The PDK used here is ASAP7 with modified .lib files: the timing, capacitance and power values were changed, while the .lef, .gds and wire RC files are unchanged. All results below are for the modified .lib, and differ from what the original PDK gives.

File: src/rtl/disp_scan_controller.sv
// Multiplexed N-digit 7-segment scan driver with leading-zero blanking, PWM
// brightness and a frame-synchronous double-buffered data load.
module disp_scan_controller #(
  parameter int NUM_DIGITS  = 4,
  parameter int SCAN_DIV    = 50000,
  parameter int BRIGHT_BITS = 4,
  parameter int ACTIVE_LOW  = 1
) (
  input  logic                      clk,
  input  logic                      rst,
  input  logic [4*NUM_DIGITS-1:0]   data,
  input  logic [NUM_DIGITS-1:0]     dp_in,
  input  logic [NUM_DIGITS-1:0]     digit_en,
  input  logic                      lz_blank,
  input  logic [BRIGHT_BITS-1:0]    brightness,
  input  logic                      load,
  output logic [6:0]                seg,
  output logic                      dp,
  output logic [NUM_DIGITS-1:0]     an,
  output logic                      frame_tick
);

  localparam int CW = $clog2(SCAN_DIV);
  localparam int IW = $clog2(NUM_DIGITS);
  localparam int PW = BRIGHT_BITS + CW + 2;
  localparam int DW = 4 * NUM_DIGITS;
  localparam logic [CW-1:0] SCAN_LAST = CW'(SCAN_DIV - 1);
  localparam logic [IW-1:0] IDX_LAST  = IW'(NUM_DIGITS - 1);
  localparam logic          POL       = (ACTIVE_LOW != 0);

  logic [CW-1:0]         scan_cnt_p0;
  logic [IW-1:0]         idx_p0;
  logic                  slot_end_p0;
  logic                  frame_end_p0;

  logic [DW-1:0]         pend_data;
  logic [NUM_DIGITS-1:0] pend_dp;
  logic                  pend_valid;
  logic [DW-1:0]         disp_data;
  logic [NUM_DIGITS-1:0] disp_dp;

  logic [NUM_DIGITS-1:0] blank_p0;
  logic                  zeros_above;
  logic [3:0]            nib_p0;
  logic                  dp_sel_p0;
  logic                  en_sel_p0;
  logic                  blank_sel_p0;
  logic [NUM_DIGITS-1:0] an_sel_p0;
  logic [PW-1:0]         on_limit_p0;
  logic                  vld_p0;

  function automatic logic [6:0] hex_to_seg(input logic [3:0] n);
    case (n)
      4'h0: return 7'h3F;
      4'h1: return 7'h06;
      4'h2: return 7'h5B;
      4'h3: return 7'h4F;
      4'h4: return 7'h66;
      4'h5: return 7'h6D;
      4'h6: return 7'h7D;
      4'h7: return 7'h07;
      4'h8: return 7'h7F;
      4'h9: return 7'h6F;
      4'hA: return 7'h77;
      4'hB: return 7'h7C;
      4'hC: return 7'h39;
      4'hD: return 7'h5E;
      4'hE: return 7'h79;
      default: return 7'h71;
    endcase
  endfunction

  // ---- stage p0: scan position (slot counter and digit index) ----
  assign slot_end_p0  = (scan_cnt_p0 == SCAN_LAST);
  assign frame_end_p0 = slot_end_p0 && (idx_p0 == IDX_LAST);

  always_ff @(posedge clk) begin
    if (rst) begin
      scan_cnt_p0 <= '0;
      idx_p0      <= '0;
    end else if (slot_end_p0) begin
      scan_cnt_p0 <= '0;
      idx_p0      <= frame_end_p0 ? '0 : idx_p0 + IW'(1);
    end else begin
      scan_cnt_p0 <= scan_cnt_p0 + CW'(1);
    end
  end

  // Display buffer only changes on the frame boundary; a load landing in that
  // very cycle bypasses pending so it is not delayed a whole frame.
  always_ff @(posedge clk) begin
    if (rst) begin
      pend_data  <= '0;
      pend_dp    <= '0;
      pend_valid <= 1'b0;
      disp_data  <= '0;
      disp_dp    <= '0;
    end else begin
      if (load) begin
        pend_data  <= data;
        pend_dp    <= dp_in;
        pend_valid <= 1'b1;
      end
      if (frame_end_p0) begin
        if (load) begin
          disp_data  <= data;
          disp_dp    <= dp_in;
          pend_valid <= 1'b0;
        end else if (pend_valid) begin
          disp_data  <= pend_data;
          disp_dp    <= pend_dp;
          pend_valid <= 1'b0;
        end
      end
    end
  end

  // A digit is a leading zero only while every digit above it is also zero.
  always_comb begin
    blank_p0    = '0;
    zeros_above = 1'b1;
    for (int i = NUM_DIGITS - 1; i >= 0; i--) begin
      if (i != 0 && lz_blank && disp_data[i*4 +: 4] == 4'h0 && !disp_dp[i] && zeros_above)
        blank_p0[i] = 1'b1;
      zeros_above = zeros_above && (disp_data[i*4 +: 4] == 4'h0);
    end
  end

  always_comb begin
    nib_p0       = '0;
    dp_sel_p0    = 1'b0;
    en_sel_p0    = 1'b0;
    blank_sel_p0 = 1'b0;
    an_sel_p0    = '0;
    for (int i = 0; i < NUM_DIGITS; i++) begin
      if (idx_p0 == IW'(i)) begin
        nib_p0       = disp_data[i*4 +: 4];
        dp_sel_p0    = disp_dp[i];
        en_sel_p0    = digit_en[i];
        blank_sel_p0 = blank_p0[i];
        an_sel_p0[i] = 1'b1;
      end
    end
  end

  // scan_cnt=0 is always dark so the previous digit's anode can discharge.
  assign on_limit_p0 = ((PW'(brightness) + PW'(1)) * PW'(SCAN_DIV)) >> BRIGHT_BITS;
  assign vld_p0      = (scan_cnt_p0 != '0) && (PW'(scan_cnt_p0) < on_limit_p0)
                       && en_sel_p0 && !blank_sel_p0;

  // ---- stage p1: registered pin drive with polarity applied ----
  always_ff @(posedge clk) begin
    if (rst) begin
      seg        <= {7{POL}};
      dp         <= POL;
      an         <= {NUM_DIGITS{POL}};
      frame_tick <= 1'b0;
    end else begin
      seg        <= {7{POL}} ^ (vld_p0 ? hex_to_seg(nib_p0) : 7'h00);
      dp         <= POL ^ (vld_p0 & dp_sel_p0);
      an         <= {NUM_DIGITS{POL}} ^ (vld_p0 ? an_sel_p0 : {NUM_DIGITS{1'b0}});
      frame_tick <= frame_end_p0;
    end
  end

endmodule

File: config.mk
export PLATFORM = asap7
export DESIGN_NAME = disp_scan_controller
export DESIGN_NICKNAME = d
export VERILOG_FILES = /design/src/rtl/disp_scan_controller.sv
export SDC_FILE = /design/constraint.sdc
export NUM_CORES = 1
export LEC_CHECK = 0
export BUFFER_PORTS_ARGS = -buffer_cell BUFx2_ASAP7_75t_R
export CAP_MARGIN = 5
export CORE_MARGIN = 2
export CORE_UTILIZATION = 25
export CORNER = WC
export CTS_CLUSTER_SIZE = 14
export DETAILED_ROUTE_END_ITERATION = 8
export PLACE_DENSITY = 0.51
export SETUP_SLACK_MARGIN = 30.0
export SYNTH_ARGS = -nofsm -noshare
export SYNTH_HDL_FRONTEND = slang
export SYNTH_SLANG_ARGS = --single-unit
export WC_NLDM_LIB_FILES = /design/modified/asap7sc7p5t_AO_RVT_SS_nldm_211120.lib /design/modified/asap7sc7p5t_INVBUF_RVT_SS_nldm_220122.lib /design/modified/asap7sc7p5t_OA_RVT_SS_nldm_211120.lib /design/modified/asap7sc7p5t_SIMPLE_RVT_SS_nldm_211120.lib /design/modified/asap7sc7p5t_SEQ_RVT_SS_nldm_220123.lib
File: constraint.sdc
# times in ps, capacitances in fF
create_clock -name clk -period 876 [get_ports clk]
set_clock_uncertainty 15 [all_clocks]
set_input_delay 175.2 -clock clk [delete_from_list [all_inputs] [get_ports clk]]
set_output_delay 175.2 -clock clk [all_outputs]
set_load 1 [all_outputs]
File: asap7_excerpts/config.mk
# Some lines of asap7/config.mk
# The design's config.mk overrides what is set with ?=.
export DONT_USE_CELLS          = *x1p*_ASAP7* *xp*_ASAP7*
export DONT_USE_CELLS          += SDF* ICG*
export MIN_ROUTING_LAYER       ?= M2
export MIN_CLK_ROUTING_LAYER   ?= M4
export MAX_ROUTING_LAYER       ?= M7
File: asap7_excerpts/tech.lef
# Some lines of asap7/lef/asap7_tech_1x_201209.lef
LAYER M1
  TYPE ROUTING ;
  DIRECTION VERTICAL ;
  PITCH 0.036 ;
  WIDTH 0.018 ;
END M1
LAYER M2
  TYPE ROUTING ;
  DIRECTION HORIZONTAL ;
  WIDTH 0.018 ;
  PITCH 0.045 0.036 ;
END M2
LAYER M3
  TYPE ROUTING ;
  DIRECTION VERTICAL ;
  PITCH 0.036 ;
  WIDTH 0.018 ;
END M3
LAYER M4
  TYPE ROUTING ;
  DIRECTION HORIZONTAL ;
  PITCH 0.048 ;
  WIDTH 0.024 ;
END M4
LAYER M5
  TYPE ROUTING ;
  DIRECTION VERTICAL ;
  PITCH 0.048 ;
  WIDTH 0.024 ;
END M5
LAYER M6
  TYPE ROUTING ;
  DIRECTION HORIZONTAL ;
  PITCH 0.064 ;
  WIDTH 0.032 ;
END M6
LAYER M7
  TYPE ROUTING ;
  DIRECTION VERTICAL ;
  PITCH 0.064 ;
  WIDTH 0.032 ;
  TYPE ROUTING ;
  DIRECTION VERTICAL ;
END M7
# Some lines of asap7/lef/asap7sc7p5t_28_R_1x_220121a.lef
SITE asap7sc7p5t
  CLASS CORE ;
  SIZE 0.054 BY 0.270 ;
END asap7sc7p5t
File: asap7_excerpts/setRC.tcl
# Some lines of asap7/setRC.tcl
# kohm/um and fF/um, for estimates until the routed wires are extracted.
set_layer_rc -layer M2 -resistance 4.62311E-02 -capacitance 1.84542E-01
set_layer_rc -layer M3 -resistance 3.63251E-02 -capacitance 1.53955E-01
set_layer_rc -layer M4 -resistance 2.03083E-02 -capacitance 1.89434E-01
set_layer_rc -layer M5 -resistance 1.93005E-02 -capacitance 1.71593E-01
set_layer_rc -layer M6 -resistance 1.18619E-02 -capacitance 1.76146E-01
set_layer_rc -layer M7 -resistance 1.25311E-02 -capacitance 1.47030E-01
set_wire_rc -signal -resistance 3.23151E-02 -capacitance 1.73323E-01
set_wire_rc -clock -resistance 5.13971E-02 -capacitance 1.44549E-01
File: asap7_excerpts/modified/cells.lib
/* modified .lib (not the original values) */
/* An excerpt, not the whole library; the values are the modified ones that the flow read. It holds,
   for a selection of cell families, the type with the most total area after synthesis (run 1). It
   also covers part of the worst setup path after synthesis (run 1). Delay tables are given for some
   arcs of that path, cut to the rows and columns near its slews and loads. The other tables are
   samples, cut to their first index points. Units and nominal conditions, the same in each file,
   are given once. Everything else is left out. */
/* /design/modified/asap7sc7p5t_AO_RVT_SS_nldm_211120.lib (modified) */
library (asap7sc7p5t_AO_RVT_SS_nldm_211120) {
  delay_model : table_lookup;
  capacitive_load_unit (1,ff);
  leakage_power_unit : "1pW";
  time_unit : "1ps";
  voltage_unit : "1V";
  nom_voltage : 0.63;
  lu_table_template (delay_template_7x7_x1) {
    variable_1 : input_net_transition;
    variable_2 : total_output_net_capacitance;
  }
  cell (AO21x1_ASAP7_75t_R) {
    area : 0.08748;
    leakage_power () {
      value : 893.519;
    }
    pin (Y) {
      direction : output;
      function : "(A1 * A2) + (B)";
      timing () {
        related_pin : "A1";
        timing_sense : positive_unate;
        timing_type : combinational;
        cell_rise (delay_template_7x7_x1) {
          index_1 ("5, 10, 20");
          index_2 ("0.72, 1.44");
          values ( \
            "25.2663, 30.6428", \
            "26.5593, 31.939", \
            "29.06, 34.4046" \
          );
        }
      }
    }
    pin (A1) {
      direction : input;
      capacitance : 0.411605;
    }
    pin (A2) {
      direction : input;
      capacitance : 0.422602;
    }
    pin (B) {
      direction : input;
      capacitance : 0.423313;
    }
  }
}
/* /design/modified/asap7sc7p5t_INVBUF_RVT_SS_nldm_220122.lib (modified) */
library (asap7sc7p5t_INVBUF_RVT_SS_nldm_211120) {
  lu_table_template (delay_template_7x7_x1) {
    variable_1 : input_net_transition;
    variable_2 : total_output_net_capacitance;
  }
  cell (BUFx2_ASAP7_75t_R) {
    area : 0.0729;
    leakage_power () {
      value : 980.668;
    }
    pin (Y) {
      direction : output;
      function : "A";
    }
    pin (A) {
      direction : input;
      capacitance : 0.54702;
    }
  }
  cell (BUFx3_ASAP7_75t_R) {
    area : 0.08748;
    pin (Y) {
      direction : output;
      function : "A";
      timing () {
        related_pin : "A";
        timing_sense : positive_unate;
        timing_type : combinational;
        cell_rise (delay_template_7x7_x1) {
          index_1 ("10, 20, 40, 80");
          index_2 ("1.44, 2.88");
          values ( \
            "28.2956, 32.8439", \
            "32.8432, 37.3613", \
            "40.9568, 45.527", \
            "52.696, 57.4547" \
          );
        }
      }
    }
    pin (A) {
      direction : input;
      capacitance : 0.634724;
    }
  }
  cell (INVx1_ASAP7_75t_R) {
    area : 0.04374;
    leakage_power () {
      value : 516.225;
    }
    pin (Y) {
      direction : output;
      function : "!A";
      timing () {
        related_pin : "A";
        timing_sense : negative_unate;
        timing_type : combinational;
        cell_rise (delay_template_7x7_x1) {
          index_1 ("5, 10, 20");
          index_2 ("0.72, 1.44");
          values ( \
            "16.3944, 24.1284", \
            "19.3141, 27.1014", \
            "25.0965, 33.0475" \
          );
        }
      }
    }
    pin (A) {
      direction : input;
      capacitance : 0.630855;
    }
  }
}
/* /design/modified/asap7sc7p5t_OA_RVT_SS_nldm_211120.lib (modified) */
library (asap7sc7p5t_OA_RVT_SS_nldm_211120) {
  lu_table_template (delay_template_7x7_x1) {
    variable_1 : input_net_transition;
    variable_2 : total_output_net_capacitance;
  }
  power_lut_template (power_template_7x7_x1) {
    variable_1 : input_transition_time;
    variable_2 : total_output_net_capacitance;
  }
  cell (OA211x2_ASAP7_75t_R) {
    area : 0.11664;
    leakage_power () {
      value : 1930.46;
    }
    pin (Y) {
      direction : output;
      function : "(A1 * B * C) + (A2 * B * C)";
      timing () {
        related_pin : "A1";
        timing_sense : positive_unate;
        timing_type : combinational;
        cell_rise (delay_template_7x7_x1) {
          index_1 ("5, 10");
          index_2 ("1.44, 2.88, 5.76");
          values ( \
            "49.5624, 58.1095, 72.4167", \
            "51.38, 59.9062, 74.2306" \
          );
        }
      }
      internal_power () {
        related_pin : "C";
        when : "(!A1 * A2 * B)";
        rise_power (power_template_7x7_x1) {
          index_1 ("5, 10, 20");
          index_2 ("1.44, 2.88");
          values ( \
            "0.164393, 0.168701", \
            "0.16362, 0.16794", \
            "0.162258, 0.166922" \
          );
        }
      }
    }
    pin (A1) {
      direction : input;
      capacitance : 0.438942;
    }
    pin (A2) {
      direction : input;
      capacitance : 0.466961;
    }
    pin (B) {
      direction : input;
      capacitance : 0.353994;
    }
    pin (C) {
      direction : input;
      capacitance : 0.363901;
    }
  }
}
/* /design/modified/asap7sc7p5t_SIMPLE_RVT_SS_nldm_211120.lib (modified) */
library (asap7sc7p5t_SIMPLE_RVT_SS_nldm_211120) {
  lu_table_template (delay_template_7x7_x1) {
    variable_1 : input_net_transition;
    variable_2 : total_output_net_capacitance;
  }
  power_lut_template (power_template_7x7_x1) {
    variable_1 : input_transition_time;
    variable_2 : total_output_net_capacitance;
  }
  cell (AND2x2_ASAP7_75t_R) {
    area : 0.08748;
    leakage_power () {
      value : 1061.48;
    }
    pin (Y) {
      direction : output;
      function : "(A * B)";
    }
    pin (A) {
      direction : input;
      capacitance : 0.349047;
    }
    pin (B) {
      direction : input;
      capacitance : 0.382503;
    }
  }
  cell (AND3x1_ASAP7_75t_R) {
    area : 0.08748;
    pin (Y) {
      direction : output;
      function : "(A * B * C)";
      timing () {
        related_pin : "B";
        timing_sense : positive_unate;
        timing_type : combinational;
        cell_rise (delay_template_7x7_x1) {
          index_1 ("40, 80, 160");
          index_2 ("0.72, 1.44");
          values ( \
            "58.0693, 66.1324", \
            "68.618, 77.0215", \
            "84.3536, 93.0599" \
          );
        }
      }
    }
    pin (A) {
      direction : input;
      capacitance : 0.427961;
    }
    pin (B) {
      direction : input;
      capacitance : 0.398684;
    }
    pin (C) {
      direction : input;
      capacitance : 0.398068;
    }
  }
  cell (MAJx2_ASAP7_75t_R) {
    area : 0.13122;
    leakage_power () {
      value : 1748.92;
    }
    pin (Y) {
      direction : output;
      function : "(A * B) + (A * C) + (B * C)";
      timing () {
        related_pin : "A";
        timing_sense : positive_unate;
        timing_type : combinational;
        cell_rise (delay_template_7x7_x1) {
          index_1 ("5, 10, 20");
          index_2 ("1.44, 2.88");
          values ( \
            "59.6148, 70.6871", \
            "62.4826, 73.524", \
            "68.4931, 79.5103" \
          );
        }
      }
    }
    pin (A) {
      direction : input;
      capacitance : 0.478057;
    }
    pin (B) {
      direction : input;
      capacitance : 0.899758;
    }
    pin (C) {
      direction : input;
      capacitance : 0.759054;
    }
  }
  cell (NAND2x1_ASAP7_75t_R) {
    area : 0.08748;
    leakage_power () {
      value : 520.149;
    }
    pin (Y) {
      direction : output;
      function : "(!A) + (!B)";
      timing () {
        related_pin : "B";
        timing_sense : negative_unate;
        timing_type : combinational;
        cell_rise (delay_template_7x7_x1) {
          index_1 ("20, 40, 80");
          index_2 ("0.72, 1.44");
          values ( \
            "27.7258, 35.2651", \
            "36.5067, 46.4326", \
            "48.6215, 62.1133" \
          );
        }
      }
      internal_power () {
        related_pin : "B";
        rise_power (power_template_7x7_x1) {
          index_1 ("5, 10");
          index_2 ("0.72, 1.44, 2.88");
          values ( \
            "0.182704, 0.188419, 0.192576", \
            "0.1752, 0.182356, 0.187312" \
          );
        }
      }
    }
    pin (A) {
      direction : input;
      capacitance : 0.813911;
    }
    pin (B) {
      direction : input;
      capacitance : 0.813511;
    }
  }
  cell (NOR2x1_ASAP7_75t_R) {
    area : 0.08748;
    leakage_power () {
      value : 568.063;
    }
    pin (Y) {
      direction : output;
      function : "(!A * !B)";
      timing () {
        related_pin : "A";
        timing_sense : negative_unate;
        timing_type : combinational;
        cell_rise (delay_template_7x7_x1) {
          index_1 ("5, 10");
          index_2 ("0.72, 1.44, 2.88");
          values ( \
            "21.3354, 28.45, 42.5241", \
            "23.8325, 30.9999, 45.1318" \
          );
        }
      }
    }
    pin (A) {
      direction : input;
      capacitance : 1.03423;
    }
    pin (B) {
      direction : input;
      capacitance : 1.05122;
    }
  }
  cell (OR3x1_ASAP7_75t_R) {
    area : 0.08748;
    leakage_power () {
      value : 973.409;
    }
    pin (Y) {
      direction : output;
      function : "(A) + (B) + (C)";
    }
    pin (A) {
      direction : input;
      capacitance : 0.466802;
    }
    pin (B) {
      direction : input;
      capacitance : 0.434268;
    }
    pin (C) {
      direction : input;
      capacitance : 0.43471;
    }
  }
  cell (OR5x2_ASAP7_75t_R) {
    area : 0.13122;
    pin (Y) {
      direction : output;
      function : "(A) + (B) + (C) + (D) + (E)";
      timing () {
        related_pin : "B";
        timing_sense : positive_unate;
        timing_type : combinational;
        cell_fall (delay_template_7x7_x1) {
          index_1 ("80, 160");
          index_2 ("1.44, 2.88");
          values ( \
            "99.6343, 108.23", \
            "114.17, 122.944" \
          );
        }
      }
    }
    pin (A) {
      direction : input;
      capacitance : 0.410021;
    }
    pin (B) {
      direction : input;
      capacitance : 0.367262;
    }
    pin (C) {
      direction : input;
      capacitance : 0.365858;
    }
    pin (D) {
      direction : input;
      capacitance : 0.36785;
    }
    pin (E) {
      direction : input;
      capacitance : 0.399943;
    }
  }
  cell (XNOR2x2_ASAP7_75t_R) {
    area : 0.16038;
    leakage_power () {
      value : 2066.37;
    }
    pin (Y) {
      direction : output;
      function : "(A * B) + (!A * !B)";
      timing () {
        related_pin : "A";
        timing_sense : positive_unate;
        timing_type : combinational;
        when : "B";
        cell_rise (delay_template_7x7_x1) {
          index_1 ("5, 10");
          index_2 ("1.44, 2.88, 5.76");
          values ( \
            "37.382, 44.2809, 56.201", \
            "38.9334, 45.8347, 57.7559" \
          );
        }
      }
    }
    pin (A) {
      direction : input;
      capacitance : 0.875125;
    }
    pin (B) {
      direction : input;
      capacitance : 0.833027;
    }
  }
}
/* /design/modified/asap7sc7p5t_SEQ_RVT_SS_nldm_220123.lib (modified) */
library (asap7sc7p5t_SEQ_RVT_SS_nldm_220123) {
  lu_table_template (delay_template_7x7) {
    variable_1 : input_net_transition;
    variable_2 : total_output_net_capacitance;
  }
  power_lut_template (passive_power_template_7x1) {
    variable_1 : input_transition_time;
  }
  cell (DFFHQNx1_ASAP7_75t_R) {
    area : 0.2916;
    leakage_power () {
      value : 1857.46;
    }
    pin (QN) {
      direction : output;
      function : "IQN";
      timing () {
        related_pin : "CLK";
        timing_sense : non_unate;
        timing_type : rising_edge;
        cell_fall (delay_template_7x7) {
          index_1 ("5, 10, 20");
          index_2 ("2.88, 5.76, 11.52");
          values ( \
            "129.171, 156.398, 201.012", \
            "131.776, 159.01, 203.618", \
            "136.937, 164.183, 208.711" \
          );
        }
      }
    }
    pin (CLK) {
      direction : input;
      capacitance : 0.379642;
      internal_power () {
        when : "(!D * !QN)";
        fall_power (passive_power_template_7x1) {
          index_1 ("5, 10");
          values ( \
            "0.595719, 0.592943" \
          );
        }
      }
    }
    pin (D) {
      direction : input;
      capacitance : 0.446017;
    }
    ff (IQN,IQNN) {
      clocked_on : "CLK";
      next_state : "!D";
    }
  }
}
Results with the modified .lib:
Word-level counts from Yosys, hierarchy flattened --
Memory sizes are Yosys's and may differ from the RTL's. Index checks and enable logic that the tools add are counted.
Storage, ports and cells: register bits 72, bits in latches 0, bits in writable memories 0, memory bits (read-only) 112, bits of input ports 32, output and inout bits 13, word-level logic and storage cells 84, memories 1
Memory list:
- (no name shown) | words 16, bits a word 7, rd ports 1, clocked after memory_dff 0, wr ports 0, RTL line 53 | case (n)
Operators by class: add/sub/neg operators 3, multiply operators 1, div/mod/pow operators 0, magnitude comparators 1, equal/unequal tests 4, shift-type cells 0, mux-type cells 34, bitwise operators 4, reductions and logical operators 25
Operators by type and width (number):
- 16-bit 2-to-1 mux | 2
- 4-bit 2-to-1 mux | 7
- 1-bit 2-to-1 mux | 22
- 16-bit by 17-bit < comparator with 1-bit output | 1
- 5-bit by 12-bit multiplier with 17-bit output, second input constant | 1
- 16-bit by 1-bit adder with 16-bit output, second input constant | 1
- 16-bit == test, second input constant | 1
- 16-bit nonzero test | 1
- 7-bit 2-to-1 mux | 2
- 1-bit logical AND | 13
- 4-bit zero test | 3
- 7-bit NOT | 1
- 4-bit by 1-bit adder with 5-bit output, second input constant | 1
- 2-bit == test, second input constant | 2
- 1-bit zero test | 4
- 4-bit NOT | 1
- 2-bit by 1-bit adder with 2-bit output, second input constant | 1
- 2-bit by 1-bit == test with 1-bit output, second input constant | 1
- 2-bit zero test | 1
- 2-bit 2-to-1 mux | 1
- 2-bit AND reduction | 1
- 2-bit nonzero test | 1
- 2-bit OR reduction | 1
- 1-bit AND | 1
- 1-bit NOT | 1

Logic depth before layout (Yosys ltp) --
Gate-level depths: netlist (run 1).
depth after elaboration 12, gate-level depth with buffers 10, gate-level depth less buffers 7

Worst setup path after synthesis (run 1) --
No wires, ideal clock.
kind register to register, from register scan_cnt_p0[1], to register scan_cnt_p0[14], library setup time 39.8 ps, data arrival time 653.3 ps, required time 821.2 ps, path slack 167.8 ps, stages on the path, launching flop included 9, path buffers 1, clock period less this slack 708.2 ps, cells stage by stage DFFHQNx1 > OR5x2 > OR4x2 > OR4x2 > OR3x1 > OR2x2 > NAND2x1 > AND3x1 > BUFx3
On the way: longest elaborated chain between the ends 2, elaborated cells on any way between the ends 3, classes of those cells 1 x add/sub; 1 x eq/ne; 1 x reduce/logical
Ends and longest elaborated chain:
- start: declaration | RTL line 31 | logic [CW-1:0] scan_cnt_p0;
- start signal: assignment | RTL line 85 | scan_cnt_p0 <= scan_cnt_p0 + CW'(1);
- branches (longest 2 deep; another with 16-bit by 1-bit adder with 16-bit output)
Several ways; the timed one is not identified. A chain may end at the register's enable or synchronous reset.

Worst setup path in the final report (run 1) --
from register idx_p0[0], to register seg[3]
On the way: longest elaborated chain between the ends 9, elaborated cells on any way between the ends 22, classes of those cells 3 x eq/ne; 13 x mux; 1 x bitwise; 4 x reduce/logical; 1 x memory
Ends and longest elaborated chain:
- start: declaration | RTL line 32 | logic [IW-1:0] idx_p0;
- start signal: assignment | RTL line 83 | idx_p0 <= frame_end_p0 ? '0 : idx_p0 + IW'(1);
- 2-bit zero test | RTL line 136 | if (idx_p0 == IW'(i)) begin
- 4-bit 2-to-1 mux / 1-bit 2-to-1 mux (equally long branches) (4 in a row) | RTL line 136
- memory read 16 x 7 bit / 1-bit logical AND (equally long branches)
- 7-bit 2-to-1 mux / 1-bit logical AND (equally long branches) | RTL line 153, 149
- 7-bit 2-to-1 mux * | RTL line 159 | seg <= {7{POL}} ^ (vld_p0 ? hex_to_seg(nib_p0) : 7'h00);
- 7-bit NOT (no line) *
- end signal: assignment | RTL line 154 | seg <= {7{POL}};
- end signal: assignment | RTL line 159
- end: declaration | RTL line 17 | output logic [6:0] seg,
Mark *: on every way between the ends. The rest lies on a longest branch, timed or not. The select of a mux whose other input is x is not followed.

Use of the excerpt's cells after synthesis (run 1) --
Instances and area:
- DFFHQNx1 | number 72, total area 20.995 sq um
- NAND2x1 | number 80, total area 6.998 sq um
- OA211x2 | number 39, total area 4.549 sq um
- BUFx2 | number 56, total area 4.082 sq um
- AND2x2 | number 36, total area 3.149 sq um
- AND3x1 | number 25, total area 2.187 sq um
- AO21x1 | number 19, total area 1.662 sq um
- INVx1 | number 38, total area 1.662 sq um
- OR3x1 | number 18, total area 1.575 sq um
- XNOR2x2 | number 7, total area 1.123 sq um
- NOR2x1 | number 11, total area 0.962 sq um
- BUFx3 | number 6, total area 0.525 sq um
- MAJx2 | number 2, total area 0.262 sq um
- OR5x2 | number 1, total area 0.131 sq um
- types not in the excerpt (28) | number 107, total area 13.107 sq um
- total | number 517, total area 62.971 sq um

Slew, load and delay along the worst setup path after synthesis (run 1) --
No wires, ideal clock.
Launch: kind register to register, clock arrival at the launching flip-flop 0.0 ps
Arc by arc:
- DFFHQNx1 | timing arc CLK -> QN, edge in and out rise -> fall, slew at the input 0.0 ps, fanout 7, load capacitance 4.84 fF, cell delay 145.1 ps, output arrival 145.1 ps
- OR5x2 | timing arc B -> Y, edge in and out fall -> fall, slew at the input 104.6 ps, fanout 5, load capacitance 2.50 fF, cell delay 110.4 ps, output arrival 255.5 ps
- OR4x2 | timing arc D -> Y, edge in and out fall -> fall, slew at the input 42.4 ps, fanout 5, load capacitance 2.50 fF, cell delay 87.3 ps, output arrival 342.8 ps
- OR4x2 | timing arc D -> Y, edge in and out fall -> fall, slew at the input 37.2 ps, fanout 4, load capacitance 2.05 fF, cell delay 84.0 ps, output arrival 426.8 ps
- OR3x1 | timing arc C -> Y, edge in and out fall -> fall, slew at the input 34.3 ps, fanout 4, load capacitance 2.05 fF, cell delay 61.8 ps, output arrival 488.6 ps
- OR2x2 | timing arc B -> Y, edge in and out fall -> fall, slew at the input 36.0 ps, fanout 2, load capacitance 1.21 fF, cell delay 45.5 ps, output arrival 534.1 ps
- NAND2x1 | timing arc B -> Y, edge in and out fall -> rise, slew at the input 20.0 ps, fanout 1, load capacitance 0.40 fF, cell delay 24.4 ps, output arrival 558.5 ps
- AND3x1 | timing arc B -> Y, edge in and out rise -> rise, slew at the input 58.7 ps, fanout 1, load capacitance 0.63 fF, cell delay 62.0 ps, output arrival 620.5 ps
- BUFx3 | timing arc A -> Y, edge in and out rise -> rise, slew at the input 27.7 ps, fanout 1, load capacitance 0.45 fF, cell delay 32.8 ps, output arrival 653.3 ps
At the end point: data arrival time 653.3 ps, required time 821.2 ps, path slack 167.8 ps

Results with the modified .lib:
==> results.md, run 1 <==
* DIE AREA at 395 sq um
* Peak fanout along the critical path at 12
* Switch share at 18.7%
* Largest family of logic cells by synthesized area: simple AND/OR/NAND/NOR gates
* Unique cell type count in the Yosys netlist at 42
* Max_cap viols at 0
* Period minus WS final at 810 ps
* Clock Power Share at 32.9%
* Part of the cycle the worst path needs at 92.5%
* First drt pass iteration count at 4
* GRT Resource Usage Total at 3.75%
* Post-CTS sizing at 0
* Layout area overhead at 6.48%
* CTS tree: built
* Fin nets at 545
* Adder-Cell Fraction of Synth Area at 0.417%
* Die W at 19.9 um
* Sequential area share after synthesis at 33.3%
* Flop pwr share at 54.4%
* Vias at 4222
* Clk slew on worst S/H paths at 37 ps
* Slew HR at 31.7%
* Critical path buffers and inverters at 1
* Slowest-stage cell, CP: DFFHQNx1
* RR Startpoint: idx_p0[0]
* Largest delay contributor family on the critical path: compound AO/OA/AOI/OAI gates
* Internal power at 156 uW
* Max-slew violations at 0
* Worst min path class: in2reg
* Largest net degree at the start of global routing at 40
* R2R depth at 7
* I/O Pins at 45
* Std-Cell Rows at 58
* XOR/XNOR share of the synthesized area at 2.55%
* Final wirelength at 1250 um
* Reg2Reg Capture Point: seg[3]
* Yosys Warn Count at 1
* CP Launch Type: register
* Core Region at 247 sq um
* Worst-Skew Late Latency at 116 ps
* Simple-gate share of the synthesized area at 30.1%
* Cell breakdown of the critical path: INVx1 -> OA211x2 -> NOR2x1 -> XNOR2x2 -> OR3x1 -> OA211x2 -> NAND2x1
* Clk buf depth at 2
* Syn Std Cell Area at 63.0 sq um
* Setup TNS at 0 ps
* CP Depth at 7
* Post-Synthesis Cells at 517
* RSZ-0062 raised after global routing: false
* Worst-Margin Slew at 218 ps
* Fmax at 1230 MHz
* Seq cells post-synth at 72
* H-tree depth at 3
* Critical Path Most Common Cell: OA211x2
* Status: finished clean
* Dpl hpwl at 966 um
* Root buf cell: BUFx4
* M2 usage at 8.23%
* Hold Buf Count CTS at 0
* Via density per instance at 6.66
* Compound-gate portion of the synthesized area at 22.9%
* Gate power share at 12.7%
* Reg2reg setup slack at 66 ps
* Setup crit end: seg[3]
* Worst path required time at 941 ps
* Most used routing layer: M2
* Clock sink count at 72
* Share of layout cells above drive strength 1 at 41.5%
* First-pass GRT wire length at 1920 um
* Commonest non-fill, non-tap cell in the layout: NAND2x1
* CTS Buf Count at 9
* Vias in the first global route at 3849
* Initial Utilization at 25.5%
* Crit end category: register
* M4 GRT Util at 1.52%
* Hold Violations, Final at 0
* Ant diodes at 0
* Async SR Flop Fraction at 0%
* Antenna viol nets, final at 0
* Slowest cell delay on critical path at 186 ps
* Syn Area/Cell at 0.122 sq um
* Final setup violation count at 0
* Die height at 19.9 um
* WS Path Type: reg2reg
* Port Buffers at 44
* Worst hold slack at 96.6 ps
* LEAKAGE at 0.518 uW
* Total grt overflow at 0
* Psw at 36.2 uW
* Pwr Density at 2880 nW/um^2
* Post CTS Setup Buffer Count at 0
* Synthesized Nets at 549
* Residual DRC count at 0
* Critical path arrival at 875 ps
* Final GP Congestion at 0.530
* Crit path launch: idx_p0[0]
* M3 usage at 7.02%
* Number of filler cells placed in the layout at 1098
* Drt wl/cell at 1.97 um
* Maximum vdd drop at 0.000847 V
* Initial drt markers at 73
* Ys flop type: DFFHQNx1
* Most frequent cells in the layout: NAND2x1, DFFHQNx1, BUFx2, OA211x2
## flip-flops by register name (all words and copies together), names as in the netlist, 2 cells and up
| signal | flops |
|---|---|
| scan_cnt_p0 | 16 |
| disp_dp | 4 |
| an | 4 |
| pend_data | 16 |
| seg | 7 |
| disp_data | 16 |
| idx_p0 | 2 |
| pend_dp | 4 |
## cell type report
| class | count | area, sq um | share of cell area [%] |
|---|---|---|---|
| multi-input cells | 341 | 35.3 | 52.6 |
| clock buffers | 13 | 1.69 | 2.52 |
| well taps | 116 | 3.38 | 5.04 |
| flip-flops and latches | 72 | 21.0 | 31.3 |
| clock inverters | 3 | 0.248 | 0.370 |
| inverters | 39 | 1.78 | 2.65 |
| repair buffers | 50 | 3.67 | 5.48 |
## cells by family (layout without fill, tap and decap cells)
| group | count (synthesis) | in the layout |
|---|---|---|
| simple gates | 206 | 206 |
| compound gates | 123 | 123 |
| buf+inv | 104 | 105 |
| flops | 72 | 72 |
| xor+xnor | 10 | 10 |
| fa+ha+maj | 2 | 2 |
## worst register-to-register path, delay by kind of cell (launching register included)
| family | cells | stage delay (ps) |
|---|---|---|
| AND/OR/NAND/NOR | 3 | 155 |
| buffers and inverters | 1 | 125 |
| flip-flops | 1 | 186 |
| AO/OA/AOI/OAI | 2 | 214 |
| XOR/XNOR | 1 | 84 |
## how the worst min path moves through the flow
stage	startpoint	end	slack (ps)	cells after the start
floorplan	pend_valid	pend_valid	118	2
global placement	pend_valid	pend_valid	122	2
detailed placement	pend_valid	pend_valid	124	2
CTS	rst	pend_valid	92	3
global route	rst	pend_valid	90	3
finish	rst	pend_valid	97	3
## power groups by stage
stage / clock network [uW] / registers (uW) / logic (uW)
after global placement: 0 / 109 / 24.4
after global routing: 67.2 / 105 / 25.8
after detailed placement: 0 / 109 / 24.7
after floorplan: 0 / 109 / 20.5
after CTS: 64.7 / 105 / 24.8
final: 63.5 / 105 / 24.6
## cells in the mapped netlist (4+ instances only)
cell type | number | share of area [%]
BUFx2 | 56 | 6.5
OR3x1 | 18 | 2.5
DFFHQNx1 | 72 | 33
OA21x2 | 33 | 5.3
OR4x1 | 5 | 0.81
AO32x1 | 5 | 0.93
AO21x1 | 19 | 2.6
OA211x2 | 39 | 7.2
AOI22x1 | 4 | 0.93
INVx1 | 38 | 2.6
AND4x1 | 7 | 1.1
BUFx3 | 6 | 0.83
AND2x2 | 36 | 5.0
XNOR2x2 | 7 | 1.8
NAND2x1 | 80 | 11
OR2x2 | 7 | 0.97
AND3x1 | 25 | 3.5
AO221x1 | 5 | 1.2
NOR2x1 | 11 | 1.5
## metal layers
layer	vias to the layer above	routed length, um
M7	-	0
M6	2	0
M5	2	60
M4	38	95
M3	161	565
M2	2276	528
M1	1743	-
## through the flow
stage | instance area (sq um) | cells | setup WS (ps) | utilization (%) | power, uW
finish | 67.1 | 634 | 66.1 | 27.2 | 193
detailed placement | 65.1 | 618 | -13.7 | 26.4 | 134
floorplan | 63.0 | 517 | 168 | - | 129
CTS | 67.1 | 634 | 63.8 | 27.2 | 194
global route | 67.1 | 634 | 31.7 | 27.2 | 198
global placement | 65.1 | 618 | 4.60 | 26.4 | 134
(Power assumes the default switching activity.)
==> inputs of run 2 (changes only) <==
--- a/config.mk
+++ b/config.mk
@@ -8,11 +8,11 @@
 export BUFFER_PORTS_ARGS = -buffer_cell BUFx2_ASAP7_75t_R
 export CAP_MARGIN = 5
 export CORE_MARGIN = 2
-export CORE_UTILIZATION = 25
+export CORE_UTILIZATION = 45
 export CORNER = WC
 export CTS_CLUSTER_SIZE = 14
 export DETAILED_ROUTE_END_ITERATION = 8
-export PLACE_DENSITY = 0.51
+export PLACE_DENSITY = 0.74
 export SETUP_SLACK_MARGIN = 30.0
 export SYNTH_ARGS = -nofsm -noshare
 export SYNTH_HDL_FRONTEND = slang
Results with the modified .lib:
==> results.md, run 2 (synthesized netlist as in run 1, its figures left out) <==
* Port Buffers at 44 (unchanged)
* Worst min path class: in2reg (unchanged)
* Worst-Skew Late Latency at 117 ps (was 116 ps)
* DIE AREA at 251 sq um (was 395 sq um)
* Register area at 21.0 sq um (unchanged)
* Part of the cycle the worst path needs at 91.6% (was 92.5%)
* Fin nets at 544 (was 545)
* Most frequent cells in the layout: NAND2x1, DFFHQNx1, BUFx2, OA211x2 (unchanged)
* Dpl hpwl at 823 um (was 966 um)
* Commonest non-fill, non-tap cell in the layout: NAND2x1 (unchanged)
* CTS tree: built (unchanged)
* Die height at 15.8 um (was 19.9 um)
* Residual DRC count at 0 (unchanged)
* Final Instance Area at 66.2 sq um (was 67.1 sq um)
* Ant diodes at 0 (unchanged)
* I/O Pins at 45 (unchanged)
* Root buf cell: BUFx4 (unchanged)
* DR WL M3 at 497 um (was 565 um)
* GRT Resource Usage Total at 5.32% (was 3.75%)
* Initial Utilization at 46.1% (was 25.5%)
* Final wirelength at 1090 um (was 1250 um)
* Area of the multi-input gates at 35.3 sq um (unchanged)
* Pre-CTS setup slack at -2.55 ps (was -13.7 ps)
* Status: finished clean (unchanged)
* Hold Path Cell Cnt at 3 (unchanged)
* Slew HR at 25.0% (was 31.7%)
* Worst path required time at 950 ps (was 941 ps)
* Drt wl/cell at 1.81 um (was 1.97 um)
* Final WS setup at 73.3 ps (was 66.1 ps)
* Vias in the first global route at 3805 (was 3849)
* CTS Buf Count at 9 (unchanged)
* Hold Buf Count CTS at 0 (unchanged)
* Power after layout at 189 uW (was 193 uW)
* First-pass GRT wire length at 1770 um (was 1920 um)
* Critical path arrival at 877 ps (was 875 ps)
* Setup TNS at 0 ps (unchanged)
* CP Launch Type: register (unchanged)
* M4 Wirelength at 103 um (was 95 um)
* Die W at 15.8 um (was 19.9 um)
* WS Path Type: reg2reg (unchanged)
* Period minus WS final at 803 ps (was 810 ps)
* Share of layout cells above drive strength 1 at 41.4% (was 41.5%)
* Clk slew on worst S/H paths at 43 ps (was 37 ps)
* Max_cap viols at 0 (unchanged)
* First drt pass iteration count at 4 (unchanged)
* Number of filler cells placed in the layout at 714 (was 1098)
* Final Util at 48.4% (was 27.2%)
* DRT M2 WL at 459 um (was 528 um)
* Post CTS Setup Buffer Count at 0 (unchanged)
* Worst-Margin Slew at 240 ps (was 218 ps)
* R2R depth at 7 (unchanged)
* Antenna viol nets, final at 0 (unchanged)
* Pwr Density at 2860 nW/um^2 (was 2880 nW/um^2)
* Max-slew violations at 0 (unchanged)
* Hold Violations, Final at 0 (unchanged)
* Clk buf depth at 2 (unchanged)
* LEAKAGE at 0.516 uW (was 0.518 uW)
* Initial drt markers at 116 (was 73)
* Total grt overflow at 0 (unchanged)
* Biggest regs: disp_data: 16 flops, pend_data: 16 flops, scan_cnt_p0: 16 flops (unchanged)
* Final setup violation count at 0 (unchanged)
* Final GP Congestion at 0.551 (was 0.530)
* Core Region at 137 sq um (was 247 sq um)
* RSZ-0062 raised after global routing: false (unchanged)
* DP Area at 64.1 sq um (was 65.1 sq um)
* Maximum vdd drop at 0.000838 V (was 0.000847 V)
* Largest net degree at the start of global routing at 41 (was 40)
* Via density per instance at 7.03 (was 6.66)
* H-tree depth at 3 (unchanged)
* Post-CTS sizing at 0 (unchanged)
* Crit end category: register (unchanged)
* Vias at 4239 (was 4222)
* Peak fanout along the critical path at 12 (unchanged)
* Std-Cell Rows at 43 (was 58)
* Fmax at 1250 MHz (was 1230 MHz)
* Clock sink count at 72 (unchanged)
* Layout area overhead at 5.07% (was 6.48%)
## run 2: cell count changes in the layout (fill, tap and decap cells not counted)
cell,before,now
BUFx12f,2,1
BUFx3,2,0
CKINVDCx5p33,0,1
INVx5,1,2
## run 2: final cells by class
type,count,area share [%]
clock inverters,5,1.01
flip-flops and latches,72,31.8
multi-input cells,341,53.3
well taps,86,3.79
clock buffers,11,2.05
repair buffers,49,5.40
inverters,39,2.69
## run 2: metrics by stage
step	std cells	hold slack, ps
floorplan	517	118
global route	603	91.1
detailed placement	587	124
finish	603	98.3
CTS	603	94.6
global placement	587	122
## run 2: power by group
part	leakage, uW	switching (uW)	internal, uW
Combinational	0.380	8.93	15.1
Clock	0.0179	27.9	32.0
Sequential	0.117	1.15	104
## run 2: critical path, cell delays in order, from the launching register on
cell      delay, ps
DFFHQNx1        189
INVx1           123
OA211x2         142
NOR2x1           74
XNOR2x2          82
OR3x1            46
OA211x2          71
NAND2x1          32
## run 2: layer usage
layer	GRT usage [%]	share of wire, %	vias up
M4	2.11	9.4	31
M1	-	-	1741
M7	0	0	-
M6	0	0	0
M5	1.62	3.1	0
M2	12.5	42	2254
M3	9.77	45	213
## run 2: final timing paths
kind         startpoint    endpoint  slack (ps)
max           idx_p0[0]      seg[3]          73
min                 rst  pend_valid          98
max reg2reg   idx_p0[0]      seg[3]          73
min reg2reg  pend_valid  pend_valid         127
==> inputs of run 3 (changes only) <==
--- a/config.mk
+++ b/config.mk
@@ -7,7 +7,6 @@
 export LEC_CHECK = 0
 export BUFFER_PORTS_ARGS = -buffer_cell BUFx2_ASAP7_75t_R
 export CAP_MARGIN = 5
-export CORE_MARGIN = 2
 export CORE_UTILIZATION = 45
 export CORNER = WC
 export CTS_CLUSTER_SIZE = 14
Results with the modified .lib:
==> results.md, run 3 (synthesized netlist as in run 1, its figures left out) <==
* Status: finished clean (unchanged)
* Final Instance Area at 66.2 sq um (about the same)
* M2 usage at 15.8% (was 12.5%)
* Fin nets at 545 (was 544)
* GRT Resource Usage Total at 6.88% (was 5.32%)
* Max_cap viols at 0 (unchanged)
* Biggest regs: disp_data: 16 flops, pend_data: 16 flops, scan_cnt_p0: 16 flops (unchanged)
* Period minus WS final at 808 ps (was 803 ps)
* DIE AREA at 191 sq um (was 251 sq um)
* Via density per instance at 6.93 (was 7.03)
* M3 usage at 13.2% (was 9.77%)
* Clk slew on worst S/H paths at 44 ps (was 43 ps)
* Worst min path class: in2reg (unchanged)
* CTS Buf Count at 9 (unchanged)
* CTS tree: built (unchanged)
* CP Launch Type: register (unchanged)
* Most used routing layer: M2 (unchanged)
* Reg2reg setup slack at 68 ps (was 73 ps)
* Std-Cell Rows at 43 (unchanged)
* Maximum vdd drop at 0.000902 V (was 0.000838 V)
* Worst-Skew Late Latency at 116 ps (was 117 ps)
* Part of the cycle the worst path needs at 92.2% (was 91.6%)
* Residual DRC count at 0 (unchanged)
* Hold Buf Count CTS at 0 (unchanged)
* Fmax at 1240 MHz (was 1250 MHz)
* Root buf cell: BUFx4 (unchanged)
* Worst path required time at 945 ps (was 950 ps)
* Final GP Congestion at 0.536 (was 0.551)
* Slew HR at 27.0% (was 25.0%)
* Commonest non-fill, non-tap cell in the layout: NAND2x1 (unchanged)
* Total grt overflow at 0 (unchanged)
* Vias at 4185 (was 4239)
* Final WS setup at 68.3 ps (was 73.3 ps)
* Post CTS Setup Buffer Count at 0 (unchanged)
* Final wirelength at 1060 um (was 1090 um)
* Peak fanout along the critical path at 12 (unchanged)
* Initial drt markers at 106 (was 116)
* DP Area at 64.2 sq um (was 64.1 sq um)
* Setup TNS at 0 ps (unchanged)
* Non-filler cells, final at 604 (was 603)
* I/O Pins at 45 (unchanged)
* Die W at 13.8 um (was 15.8 um)
* M4 GRT Util at 1.98% (was 2.11%)
* Initial Utilization at 46.1% (unchanged)
* Die height at 13.8 um (was 15.8 um)
* LEAKAGE at 0.516 uW (about the same)
* Dpl cells at 588 (was 587)
* Largest net degree at the start of global routing at 41 (unchanged)
* Drt wl/cell at 1.75 um (was 1.81 um)
* Pre-CTS setup slack at 9.58 ps (was -2.55 ps)
* Final setup violation count at 0 (unchanged)
* Number of filler cells placed in the layout at 686 (was 714)
* Clk buf depth at 2 (unchanged)
* Core Region at 137 sq um (unchanged)
* Layout area overhead at 5.12% (was 5.07%)
* First-pass GRT wire length at 1730 um (was 1770 um)
* Crit end category: register (unchanged)
* Antenna viol nets, final at 0 (unchanged)
* Vias in the first global route at 3905 (was 3805)
* Hold Violations, Final at 0 (unchanged)
* First drt pass iteration count at 4 (unchanged)
* WS Path Type: reg2reg (unchanged)
* Critical path arrival at 876 ps (was 877 ps)
* Max-slew violations at 0 (unchanged)
* Pwr Density at 2830 nW/um^2 (was 2860 nW/um^2)
* Port Buffers at 44 (unchanged)
* Ant diodes at 0 (unchanged)
* Most frequent cells in the layout: NAND2x1, DFFHQNx1, BUFx2, OA211x2 (unchanged)
* Post-CTS sizing at 0 (unchanged)
* Dpl hpwl at 793 um (was 823 um)
* RSZ-0062 raised after global routing: false (unchanged)
* Worst-Margin Slew at 234 ps (was 240 ps)
* Clock sink count at 72 (unchanged)
* Share of layout cells above drive strength 1 at 41.5% (was 41.4%)
* H-tree depth at 3 (unchanged)
## run 3: cell types whose count changed in the layout (fill, tap and decap cells not counted), sizes merged
| cell | delta |
|---|---|
| INV | +1 |
## run 3: power breakdown
part | switching [uW] | internal (uW)
sequential | 1.17 | 104
combinational | 8.93 | 15.1
clock | 28.8 | 29.0
## run 3: layer usage
metal,vias up,wire [um]
M6,0,0
M3,194,502
M4,34,79
M2,2214,436
M1,1743,-
M5,0,37
M7,-,0
## run 3: final cells by class
| class | count | area, sq um | area share, % |
|---|---|---|---|
| clock buffers | 10 | 1.18 | 1.78 |
| well taps | 86 | 2.51 | 3.79 |
| inverters | 39 | 1.78 | 2.69 |
| flip-flops and latches | 72 | 21.0 | 31.7 |
| clock inverters | 6 | 0.787 | 1.19 |
| multi-input cells | 341 | 35.3 | 53.3 |
| repair buffers | 50 | 3.66 | 5.53 |
## run 3: worst max-delay path: stages (launching register included)
cell	delay, ps
DFFHQNx1	188
INVx1	120
OA211x2	142
NOR2x1	76
XNOR2x2	83
OR3x1	46
OA211x2	71
NAND2x1	32
## run 3: worst paths after layout
kind                            startpoint  depth (start not counted)          to
worst max-delay path             idx_p0[0]                          7      seg[3]
worst min-delay path                   rst                          3  pend_valid
worst max register to register   idx_p0[0]                          7      seg[3]
worst min register to register  pend_valid                          2  pend_valid
## run 3: stage by stage
step,hold slack (ps),power [uW],util (%)
6_report,96.7,187,48.4
5_1_grt,93.2,192,48.4
4_1_cts,91.3,188,48.4
3_5_place_dp,122,134,47.0
3_3_place_gp,121,133,47.0
2_1_floorplan,118,129,-
